**config.mk**
```make
export PLATFORM = ihp-sg13g2
export DESIGN_NAME = cg_bound_counter
export DESIGN_NICKNAME = d
export VERILOG_FILES = /design/src/rtl/cg_bound_counter.sv
export SDC_FILE = /design/constraint.sdc
export NUM_CORES = 1
export LEC_CHECK = 0
export BUFFER_PORTS_ARGS = -buffer_cell sg13g2_buf_2
export CORE_MARGIN = 24
export CORE_UTILIZATION = 45
export DETAILED_ROUTE_END_ITERATION = 10
export HOLD_SLACK_MARGIN = 0.02
export PLACE_DENSITY = 0.69
export SYNTH_ARGS = -nofsm -noshare
export SYNTH_HDL_FRONTEND = slang
export SYNTH_SLANG_ARGS = --single-unit
```
**constraint.sdc**
```tcl
create_clock -name i_clk -period 2.95 [get_ports i_clk]
set_input_delay 0.1475 -clock i_clk [delete_from_list [all_inputs] [get_ports i_clk]]
set_output_delay 0.1475 -clock i_clk [all_outputs]
set_load 0.02 [all_outputs]
```
**src/rtl/cg_bound_counter.sv**
```systemverilog
// cg_bound_counter
//   Synchronous up/down counter with programmable step, programmable
//   [min,max] bounds, wrap or saturate behaviour at the bounds, parallel
//   load, pause, and bound-event reporting (one-cycle pulse plus sticky flag).
//
// Ports
//   i_clk         clock, all state updates on the rising edge
//   i_rstn        synchronous active-low reset
//   i_load        load o_count with i_load_value (beats i_en)
//   i_load_value  parallel load value, not clamped to the bounds
//   i_en          count enable, 0 = hold
//   i_dir         0 = count up, 1 = count down
//   i_step        unsigned step magnitude
//   i_min, i_max  unsigned bounds, caller keeps i_min <= i_max
//   i_sat         1 = saturate at the bound, 0 = wrap to the opposite bound
//   i_clr_flag    clear o_evt_sticky (a simultaneous new event wins)
//   o_count       registered count
//   o_evt         registered pulse: the previous update hit a bound
//   o_evt_sticky  sticky bound-event flag
module cg_bound_counter #(
    parameter int                    DATA_WIDTH  = 32,
    parameter logic [DATA_WIDTH-1:0] RESET_VALUE = '0
) (
    input  logic                  i_clk,
    input  logic                  i_rstn,
    input  logic                  i_load,
    input  logic [DATA_WIDTH-1:0] i_load_value,
    input  logic                  i_en,
    input  logic                  i_dir,
    input  logic [DATA_WIDTH-1:0] i_step,
    input  logic [DATA_WIDTH-1:0] i_min,
    input  logic [DATA_WIDTH-1:0] i_max,
    input  logic                  i_sat,
    input  logic                  i_clr_flag,
    output logic [DATA_WIDTH-1:0] o_count,
    output logic                  o_evt,
    output logic                  o_evt_sticky
);

    // One extra bit keeps the carry of the add and the borrow of the subtract.
    logic [DATA_WIDTH:0]   sum;
    logic [DATA_WIDTH:0]   diff;
    logic                  up_evt;
    logic                  dn_evt;
    logic [DATA_WIDTH-1:0] count_next;
    logic                  evt_next;

    assign sum    = {1'b0, o_count} + {1'b0, i_step};
    assign diff   = {1'b0, o_count} - {1'b0, i_step};
    assign up_evt = (sum > {1'b0, i_max});
    // A set top bit of diff means the subtract borrowed.
    assign dn_evt = diff[DATA_WIDTH] || (diff[DATA_WIDTH-1:0] < i_min);

    always_comb begin
        count_next = o_count;
        evt_next   = 1'b0;
        if (i_load) begin
            count_next = i_load_value;
        end else if (i_en) begin
            if (!i_dir) begin
                if (up_evt) begin
                    evt_next   = 1'b1;
                    count_next = i_sat ? i_max : i_min;
                end else begin
                    count_next = sum[DATA_WIDTH-1:0];
                end
            end else begin
                if (dn_evt) begin
                    evt_next   = 1'b1;
                    count_next = i_sat ? i_min : i_max;
                end else begin
                    count_next = diff[DATA_WIDTH-1:0];
                end
            end
        end
    end

    always_ff @(posedge i_clk) begin
        if (!i_rstn) begin
            o_count      <= RESET_VALUE;
            o_evt        <= 1'b0;
            o_evt_sticky <= 1'b0;
        end else begin
            o_count      <= count_next;
            o_evt        <= evt_next;
            // A new event on the same edge as a clear leaves the flag set.
            o_evt_sticky <= evt_next | (o_evt_sticky & ~i_clr_flag);
        end
    end

endmodule

```
==> impl_metrics.toml, run 1 <==
[run_status]
result_of_the_run = "complete, but fails checks"
violations = "negative setup slack"

[floorplan]
y_dimension_of_the_die_um = 258.9
tap-cell-count = 0
row_count = 55
io_pins = 169
die-width_um = 258.9
fp.coreArea_um2 = 43810
initial_core_util_pct = 45.70
die_area_um2 = 67050

[yosys]
yosysWarnings = 1
ys_top_cells_by_area = "sg13g2_o21ai_1 8.6%, sg13g2_dfrbpq_1 8.3%, sg13g2_nand2_1 5.7%"
synth.top_cell.area_share_pct = 8.609
ys_ff_latch = 34
yosysTopAreaCell = "sg13g2_o21ai_1"
dominantRegCellSynth = "sg13g2_dfrbpq_1"
postSynthCellCount = 1889
synth_cell_type_count = 35
yosys.cell_count.top_type = "sg13g2_o21ai_1"
avgSynthCellArea_um2 = 10.60
synth.yosys.seq_area_share_pct = 8.319
ys_top_cells_by_count = "190 x sg13g2_o21ai_1, 157 x sg13g2_nand2_1, 131 x sg13g2_nor2_1"
syn_area_um2 = 20020

[drt]
route.antenna.remaining_nets = 0
routed-via-count = 16119
vias_per_cell = 6.455
post_detailed_routing_wire_length_mm = 67.39
drtPass1Iterations = 5
metal2Wirelength_mm = 31.45
dr_wl_metal3_mm = 28.61
metal4RoutedLength_mm = 7.158
drt-wirelength-per-cell_um = 26.99
drcViolationCount = 0
drt_first_iter_violations = 1573

[place]
gpl.final_weighted_congestion = 0.5652
detailedPlacementHpwl_mm = 56.05
buffer_ports.inserted = 168

[power_and_ir_drop]
ir_drop_mv = 3.586
power.leakage_nw = 1273
power.density_cell_area_nw_per_um2 = 145.8

[sta]
pins_over_their_fanout_limit = 0
post-route-worst-setup-slack_ns = -0.4652
hold-worst-slack_ns = 0.2593
fmax_mhz = 292.8
setup_viol = 34
clock-skew-final_ns = 0.005429
rsz_0062_raised_after_global_routing = "true"
timing.final.max_slew_violations = 0
worst-slew-pin-transition_ns = 0.5804
final_hold_viol_count = 0
slew_headroom_pct = 76.85
finalCritPeriodShare_pct = 115.8
finalWorstPathRequiredPeriod_ns = 3.415

[setup_path]
critPathTopFamily = "compound AO/OA/AOI/OAI gates"
criticalPathCategory = "reg -> reg"
cp.required_ns = 3.01
critPathCaptureType = "flop"
number_of_buffers_and_inverters_on_the_critical_path = 10
timing.critical_path.slowest_cell_delay_ns = 0.21
critPathSlowestCell = "sg13g2_dfrbpq_2"
crit_arrival_ns = 3.48
worstPathMaxFanout = 5
worstSetupStartpointType = "flop"

[job]
drv.max_cap_violation_count = 0

[cells_and_area]
synthToLayoutAreaGrowth_pct = 27.38
drive_above_1_share_pct = 14.74
num-nets-final = 2628
final_core_density_pct = 58.21
antennaDiodeCount = 0
num-fill-cells = 2639

[clocking]
cts_max_path_buffers = 2
clock-root-buffer = "sg13g2_buf_8"
holdBufCountCts = 0
worstSkewPairLatency_ns = 0.18
clock_sinks = 34
cts_bufs_inserted = 9
h-tree-depth = 3
path_clk_slew_ns = 0.03
cts_tree = "done"

[global_routing]
grt_pass1_wl_mm = 99.99
grt_overflow = 0
via_count_of_the_first_global_routing_pass = 14761
grt_max_degree = 9
grt_use_total_pct = 12.81
antenna_violations_before_repair = 0

[min_path]
min-delay-path-class = "in -> reg"
[area by class of cell]
| cell class | instances | area [um^2] | area share [%] |
|---|---|---|---|
| multi-input cells | 1506 | 15420 | 60.46 |
| repair buffers | 826 | 7463 | 29.26 |
| flip-flops and latches | 34 | 1682 | 6.595 |
| inverters | 82 | 448.2 | 1.757 |
| tie cells | 34 | 246.8 | 0.9676 |
| clock buffers | 9 | 212.3 | 0.8324 |
| clock inverters | 6 | 32.66 | 0.1281 |
[placed cells by master (no fill, tap or decap), types with 72 or more instances in the layout]
cell type          n
sg13g2_nand2_1   152
sg13g2_o21ai_1   190
sg13g2_buf_2     235
sg13g2_nor2_1    128
sg13g2_nand3_1   118
sg13g2_a21o_1     74
sg13g2_nand2b_1   72
sg13g2_a21oi_1   103
sg13g2_inv_1      87
sg13g2_nand4_1    96
sg13g2_buf_1     533
[layer usage]
metal / GRT usage [%] / part of all wire (%)
Metal3: 19.46 / 42
Metal5: 0.04686 / 0.26
Metal4: 1.241 / 11
Metal2: 31.94 / 47
[flip-flops by register name, summed over array words and instances, names as in the netlist]
name / flops
o_evt_sticky: 1
o_count: 32
o_evt: 1
[worst register-to-register path: stages, from the launching register on]
cell and delay (ns):
sg13g2_dfrbpq_2 0.21, sg13g2_buf_8 0.08, sg13g2_or2_1 0.11, sg13g2_buf_2 0.08
sg13g2_o21ai_1 0.07, sg13g2_a221oi_1 0.13, sg13g2_a21o_2 0.19, sg13g2_o21ai_1 0.11
sg13g2_buf_2 0.12, sg13g2_nand3_1 0.18, sg13g2_a21oi_2 0.20, sg13g2_buf_8 0.13
sg13g2_a221oi_1 0.04, sg13g2_nor4_2 0.14, sg13g2_buf_2 0.13, sg13g2_o21ai_1 0.11
sg13g2_buf_1 0.09, sg13g2_or2_1 0.11, sg13g2_a221oi_1 0.21, sg13g2_buf_1 0.12
sg13g2_o21ai_1 0.06, sg13g2_o21ai_1 0.09, sg13g2_buf_2 0.14, sg13g2_buf_4 0.11
sg13g2_nor3_1 0.06, sg13g2_nor4_2 0.15, sg13g2_buf_2 0.12
[through the flow]
stage | worst slack [ns] | TNS (ns) | power [mW] | cells | cell area (um^2)
final | -0.4652 | -13.91 | 3.718 | 2497 | 25500
after global routing | -0.7024 | -22.02 | 3.945 | 2497 | 25500
after CTS | -0.3152 | -9.527 | 3.506 | 2456 | 24680
after detailed placement | -0.7423 | -23.72 | 3.003 | 2396 | 23710
after global placement | -0.7569 | -24.01 | 2.944 | 2396 | 23710
after floorplan | -0.08426 | -2.406 | 2.227 | 1922 | 20330
[path summary, 6_finish.rpt]
kind	start	endpoint	slack, ns	cells after the start
worst min register to register	o_evt_sticky	o_evt_sticky	0.40	3
worst max register to register	o_count[7]	o_evt	-0.47	26
worst max-delay path	o_count[7]	o_evt	-0.47	26
worst min-delay path	i_clr_flag	o_evt_sticky	0.26	4
[cell families (layout without fill, tap and decap cells)]
kind of cell              after synthesis  after routing  synth area share, %
xor gates and xnor gates               81             81                5.873
muxes                                  35             35                3.172
DFF                                    34             34                8.319
other                                   1             34              0.03625
AOI/OAI and AO/OA                     465            465                24.16
buffers and inverters                 348            923                15.96
and+or+nand+nor                       925            925                42.48
[timing repair]
action | CTS | global route
setup buffers | 46 | 44
endpoints found under the setup margin | 34 | 34
pin swaps | 82 | 114
resized for setup | 61 | 67
[report_power, final]
part | switching (mW) | total, mW | internal, mW
registers | 0.0402 | 0.727 | 0.687
clock network | 0.167 | 0.398 | 0.230
logic | 1.41 | 2.59 | 1.18
total | 1.62 | 3.72 | 2.10
No activity file was read; power rests on OpenSTA's default activity.
==> run 2: changes to the inputs <==
CORE_UTILIZATION = 57   (was 45)
PLACE_DENSITY = 0.84   (was 0.69)
==> run 2 against run 1 <==
The flow still finishes with violations (negative setup slack). Die area down 17%. Sequential power increased by 0.7%. First-iteration DRC count up 66%. Clock-buffer cell count rose by 1. Routed wire length up 10%. Critical path depth shrank 3. Hold slack worse by 0.0083 ns. Sequential share of layout area is 0.11 points higher. Power increased by 2.9%. Combinational power grew 3%.
==> impl_metrics.toml, run 2 (same netlist as run 1, synthesis figures left out) <==
[setup_path]
cp.required_ns = 2.98
worstSetupPathDepth = 23
cell_occurring_most_often_along_the_worst_timing_path = "sg13g2_o21ai_1"
critPathCaptureType = "flop"
number_of_buffers_and_inverters_on_the_critical_path = 6
worstPathCellList = "a22oi_1 -> o21ai_1 -> a21oi_2 -> o21ai_1 -> buf_2 -> a21oi_2 -> o21ai_1 -> buf_8 -> a21oi_2 -> xnor2_1 -> xor2_1 -> nand4_1 -> nor4_2 -> a22oi_1 -> buf_2 -> o21ai_1 -> o21ai_1 -> buf_1 -> buf_2 -> buf_8 -> nor3_1 -> nand3b_1 -> nand4_1"
worstPathMaxFanout = 8
reg2regPathDepth = 23
timing.critical_path.slowest_cell_delay_ns = 0.28
worst_r2r_endpoint = "o_count[21]"
critPathSlowestCell = "sg13g2_nand4_1"
crit_path_end = "o_count[21]"
critical_path.startpoint = "o_count[1]"
criticalPathCategory = "reg -> reg"
critPathTopFamily = "compound AO/OA/AOI/OAI gates"
worstSetupStartpointType = "flop"
rr_startpoint = "o_count[1]"
crit_arrival_ns = 3.77
ff2ff_setup_slack_ns = -0.79

[global_routing]
antenna_violations_before_repair = 0
via_count_of_the_first_global_routing_pass = 15266
grt_overflow = 0
grt_max_degree = 9
grt_pass1_wl_mm = 103.3
grt_use_total_pct = 15.89

[clocking]
path_clk_slew_ns = 0.03
cts_tree = "done"
clock-root-buffer = "sg13g2_buf_8"
holdBufCountCts = 0
worstSkewPairLatency_ns = 0.19
clock_sinks = 34
h-tree-depth = 3
cts_max_path_buffers = 2
cts_bufs_inserted = 9

[power_and_ir_drop]
pwr-share-seq_pct = 19.1
p_switching_mw = 1.759
combPwrFrac_pct = 70.0
ir_drop_mv = 3.427
p_clk_share_pct = 10.8
internal-power_mw = 2.065
power.density_cell_area_nw_per_um2 = 152.8
swShare_pct = 45.99
p_total_mw = 3.824
power.leakage_nw = 760.1

[floorplan]
row_count = 48
fp.coreArea_um2 = 33970
io_pins = 169
die-width_um = 235.4
initial_core_util_pct = 58.95
die_area_um2 = 55420
y_dimension_of_the_die_um = 235.4
tap-cell-count = 0

[sta]
slew_headroom_pct = 84.37
timing.final.max_slew_violations = 0
post-route-worst-setup-slack_ns = -0.7915
clock-skew-final_ns = 0.007756
worst-slew-pin-transition_ns = 0.3918
pins_over_their_fanout_limit = 0
finalCritPeriodShare_pct = 126.8
fmax_mhz = 267.3
finalWorstPathRequiredPeriod_ns = 3.741
hold-worst-slack_ns = 0.2509
rsz_0062_raised_after_global_routing = "true"
setup_viol = 34
final_hold_viol_count = 0

[run_status]
violations = "negative setup slack"
result_of_the_run = "complete, but fails checks"

[cells_and_area]
drive_above_1_share_pct = 14.68
leading_cell_type_in_the_layout_fill_and_taps_excluded = "sg13g2_buf_1"
top_register = "o_count"
antennaDiodeCount = 0
largest_reg_flops = 32
layout_common_cells = "502 x sg13g2_buf_1, 234 x sg13g2_buf_2, 190 x sg13g2_o21ai_1"
largest_registers = "o_count x32, o_evt x1, o_evt_sticky x1"
synthToLayoutAreaGrowth_pct = 25.04
num-nets-final = 2589
num-fill-cells = 1482
finalNonFillerCells = 2459
final_core_density_pct = 73.71

[drt]
drtPass1Iterations = 5
route.antenna.remaining_nets = 0
drt-wirelength-per-cell_um = 30.25
vias_per_cell = 7.277
drcViolationCount = 0
post_detailed_routing_wire_length_mm = 74.39
drt_first_iter_violations = 2608
routed-via-count = 17893

[job]
drv.max_cap_violation_count = 0

[place]
numPlacedInstances = 2340
buffer_ports.inserted = 168
detailedPlacementHpwl_mm = 53.85
gpl.final_weighted_congestion = 0.5685

[min_path]
min-delay-path-class = "in -> reg"
## run 2: worst reg2reg max path, stage by stage (launching register included)
cell,delay [ns]
sg13g2_dfrbpq_2,0.22
sg13g2_a22oi_1,0.12
sg13g2_o21ai_1,0.19
sg13g2_a21oi_2,0.11
sg13g2_o21ai_1,0.13
sg13g2_buf_2,0.13
sg13g2_a21oi_2,0.10
sg13g2_o21ai_1,0.17
sg13g2_buf_8,0.14
sg13g2_a21oi_2,0.07
sg13g2_xnor2_1,0.22
sg13g2_xor2_1,0.22
sg13g2_nand4_1,0.28
sg13g2_nor4_2,0.26
sg13g2_a22oi_1,0.19
sg13g2_buf_2,0.14
sg13g2_o21ai_1,0.05
sg13g2_o21ai_1,0.14
sg13g2_buf_1,0.11
sg13g2_buf_2,0.13
sg13g2_buf_8,0.11
sg13g2_nor3_1,0.11
sg13g2_nand3b_1,0.10
sg13g2_nand4_1,0.15
## run 2: stage by stage
step / setup slack [ns] / TNS, ns / cell area, um^2
floorplan: -0.08426 / -2.406 / 20330
global placement: -0.5091 / -11.88 / 23180
detailed placement: -0.6764 / -16.56 / 23190
CTS: -0.3211 / -8.589 / 24510
global route: -0.8674 / -26.68 / 25040
finish: -0.7915 / -23.16 / 25040
## run 2: per-layer routing
layer	vias to the layer above	wire, um	global-route usage [%]
Metal3	2232	28540	22.91
Metal4	143	15840	3.875
Metal2	7831	28930	38.91
Metal1	7687	-	-
Metal5	-	1089	0
## run 2: worst min path at each step
| stage | to | from | slack [ns] | cells past startpoint |
|---|---|---|---|---|
| global route | o_evt_sticky | i_clr_flag | 0.23 | 4 |
| detailed placement | o_evt_sticky | o_evt_sticky | 0.37 | 3 |
| finish | o_evt_sticky | i_clr_flag | 0.25 | 4 |
| floorplan | o_evt | o_evt | 0.34 | 0 |
| global placement | o_evt_sticky | o_evt_sticky | 0.38 | 3 |
| CTS | o_evt_sticky | i_clr_flag | 0.23 | 4 |
## run 2: cell type report
| type | instances | area (um^2) | share of cell area (%) |
|---|---|---|---|
| clock inverters | 6 | 32.66 | 0.1305 |
| clock buffers | 10 | 219.5 | 0.8769 |
| inverters | 82 | 450.0 | 1.797 |
| flip-flops and latches | 34 | 1678 | 6.704 |
| tie cells | 34 | 246.8 | 0.9856 |
| multi-input cells | 1506 | 15440 | 61.68 |
| repair buffers | 787 | 6967 | 27.83 |
## run 2: power groups by stage
stage | clock, mW | combinational (mW) | sequential (mW)
final | 0.413 | 2.68 | 0.732
after global routing | 0.431 | 2.82 | 0.738
after CTS | 0.404 | 2.37 | 0.730
after detailed placement | 0 | 2.21 | 0.734
after global placement | 0 | 2.12 | 0.732
after floorplan | 0 | 1.50 | 0.731
## run 2: repair_timing
item                                    in CTS  in global routing
endpoints found under the setup margin      34                 34
pin swaps                                  105                 80
endpoints found under the hold margin        0                  0
setup buffers                               77                 37
gates cloned                                 0                  0
resized for setup                           80                 46
==> run 3: changes to the inputs <==
--- a/config.mk
+++ b/config.mk
@@ -9,5 +9,7 @@
 export CORE_MARGIN = 24
 export CORE_UTILIZATION = 57
+export CTS_CLUSTER_DIAMETER = 80
 export DETAILED_ROUTE_END_ITERATION = 10
+export GPL_ROUTABILITY_DRIVEN = 1
 export HOLD_SLACK_MARGIN = 0.02
 export PLACE_DENSITY = 0.84
==> constraint.sdc (replaced) <==
create_clock -name i_clk -period 2.95 [get_ports i_clk]
set_input_delay 0.7375 -clock i_clk [delete_from_list [all_inputs] [get_ports i_clk]]
set_output_delay 0.7375 -clock i_clk [all_outputs]
set_load 0.02 [all_outputs]
==> run 3 against run 2 <==
Highest routed layer unchanged. Critical path type is now in -> reg. The flow still finishes with violations (negative setup slack). Non-clock buffer count rose by 142. Clock power increased by 3%. Design area rose by 4.9%. Sequential cell count unchanged. Critical endpoint is now o_count[4].
==> impl_metrics.toml, run 3 (same netlist as run 1, synthesis figures left out) <==
[sta]
worst-slew-pin-transition_ns = 0.4245
timing.final.max_slew_violations = 0
final_hold_viol_count = 0
finalWorstPathRequiredPeriod_ns = 4.352
post-route-worst-setup-slack_ns = -1.402
fmax_mhz = 229.8
slew_headroom_pct = 83.07
pins_over_their_fanout_limit = 0
rsz_0062_raised_after_global_routing = "true"
clock-skew-final_ns = 0.008703
setup_viol = 34
setup_tns_ns = -44.05
finalCritPeriodShare_pct = 147.5

[clocking]
cts_bufs_inserted = 9
worstSkewPairLatency_ns = 0.19
holdBufCountCts = 0
h-tree-depth = 3
cts_tree = "done"
clock_sinks = 34
cts_max_path_buffers = 2
path_clk_slew_ns = 0.03
clock-root-buffer = "sg13g2_buf_8"

[global_routing]
grt_overflow = 0
antenna_violations_before_repair = 0
grt_max_degree = 9
via_count_of_the_first_global_routing_pass = 17490
grt_pass1_wl_mm = 124.1
grt_use_total_pct = 19.42

[cells_and_area]
layout_common_cells = "632 x sg13g2_buf_1, 242 x sg13g2_buf_2, 190 x sg13g2_o21ai_1"
antennaDiodeCount = 0
synthToLayoutAreaGrowth_pct = 31.23
num-fill-cells = 1237
top_register = "o_count"
largest_reg_flops = 32
layout.area.seq_um2 = 1666
leading_cell_type_in_the_layout_fill_and_taps_excluded = "sg13g2_buf_1"
num-nets-final = 2731
drive_above_1_share_pct = 14.65
largest_registers = "o_count x32, o_evt x1, o_evt_sticky x1"
multi_input_comb_area_um2 = 15550

[drt]
drt_first_iter_violations = 3977
routed-via-count = 21457
drt-wirelength-per-cell_um = 37.49
metal4RoutedLength_mm = 29.01
post_detailed_routing_wire_length_mm = 97.48
drcViolationCount = 0
vias_per_cell = 8.253
route.antenna.remaining_nets = 0
dr_wl_metal3_mm = 33.51
drtPass1Iterations = 10
metal2Wirelength_mm = 31.69
dr.max_layer_used = "Metal5"

[setup_path]
cp.required_ns = 2.97
rr_startpoint = "o_count[1]"
worstPathMaxFanout = 8
critical_path.startpoint = "i_step[8]"
crit_arrival_ns = 4.37
worstSetupStartpointType = "primary input"
criticalPathCategory = "in -> reg"
critPathCaptureType = "flop"

[floorplan]
io_pins = 169
tap-cell-count = 0
die_area_um2 = 55420
initial_core_util_pct = 58.95
row_count = 48
die-width_um = 235.4
y_dimension_of_the_die_um = 235.4
fp.coreArea_um2 = 33970

[min_path]
min-delay-path-class = "reg -> reg"
holdCritStartpoint = "o_evt_sticky"

[place]
buffer_ports.inserted = 168
detailedPlacementHpwl_mm = 57.61
post-place-ws_ns = -1.075
gpl.final_weighted_congestion = 0.5757

[job]
drv.max_cap_violation_count = 0

[power_and_ir_drop]
power.density_cell_area_nw_per_um2 = 161.2
ir_drop_mv = 4.280
power.leakage_nw = 730.2

[run_status]
violations = "negative setup slack"
result_of_the_run = "complete, but fails checks"
## run 3: metal layers
layer,vias up,track usage (%)
Metal1,7968,-
Metal4,755,10.60
Metal2,9004,44.46
Metal3,3730,25.73
Metal5,-,0.07566
## run 3: power breakdown
part | internal [mW] | total [mW] | switching [mW]
combinational | 1.22 | 3.08 | 1.86
clock | 0.231 | 0.424 | 0.193
sequential | 0.683 | 0.737 | 0.0534
total | 2.13 | 4.24 | 2.10
## run 3: repair_timing
item	in CTS	in global routing
setup buffers	83	46
setup endpoints to repair	34	34
pin swaps	128	65
gates resized for setup	90	37
## run 3: critical path, stage by stage
cell and delay, ns:
sg13g2_buf_2 0.07, sg13g2_xnor2_1 0.13, sg13g2_nand3_1 0.13, sg13g2_buf_4 0.13, sg13g2_nor3_2 0.15, sg13g2_nand4_1 0.23, sg13g2_buf_2 0.18, sg13g2_buf_2 0.11
sg13g2_buf_1 0.09, sg13g2_a21o_2 0.18, sg13g2_nand4_1 0.11, sg13g2_nand4_1 0.18, sg13g2_nand3_1 0.12, sg13g2_a22oi_1 0.15, sg13g2_nor4_2 0.19, sg13g2_buf_2 0.14
sg13g2_o21ai_1 0.09, sg13g2_o21ai_1 0.13, sg13g2_a22oi_1 0.16, sg13g2_o21ai_1 0.21, sg13g2_o21ai_1 0.15, sg13g2_buf_1 0.10, sg13g2_buf_2 0.10, sg13g2_buf_8 0.10
sg13g2_buf_8 0.08, sg13g2_nand4_1 0.04, sg13g2_nand4_1 0.18
## run 3: area by class of cell
class	instances	share of cell area (%)
repair buffers	929	30.90
clock inverters	6	0.1243
flip-flops and latches	34	6.339
multi-input cells	1506	59.18
clock buffers	9	0.8080
tie cells	34	0.9392
inverters	82	1.706
## run 3: path summary, 6_finish.rpt
check | endpoint | slack (ns) | cells after the start
max | o_count[4] | -1.40 | 27
min | o_evt_sticky | 0.42 | 3
min reg2reg | o_evt_sticky | 0.42 | 3
max reg2reg | o_count[4] | -1.06 | 30
## run 3: per-stage QoR
stage	area, um^2	hold slack [ns]	cells	util, %	power [mW]
6_report	26270	0.4193	2600	77.36	4.236
5_1_grt	26270	0.4496	2600	77.36	4.286
4_1_cts	25770	0.4033	2563	75.88	3.631
3_5_place_dp	24280	0.3814	2470	71.47	3.058
3_3_place_gp	24280	0.3759	2470	71.47	2.947
2_1_floorplan	20360	0.4080	1922	-	2.235
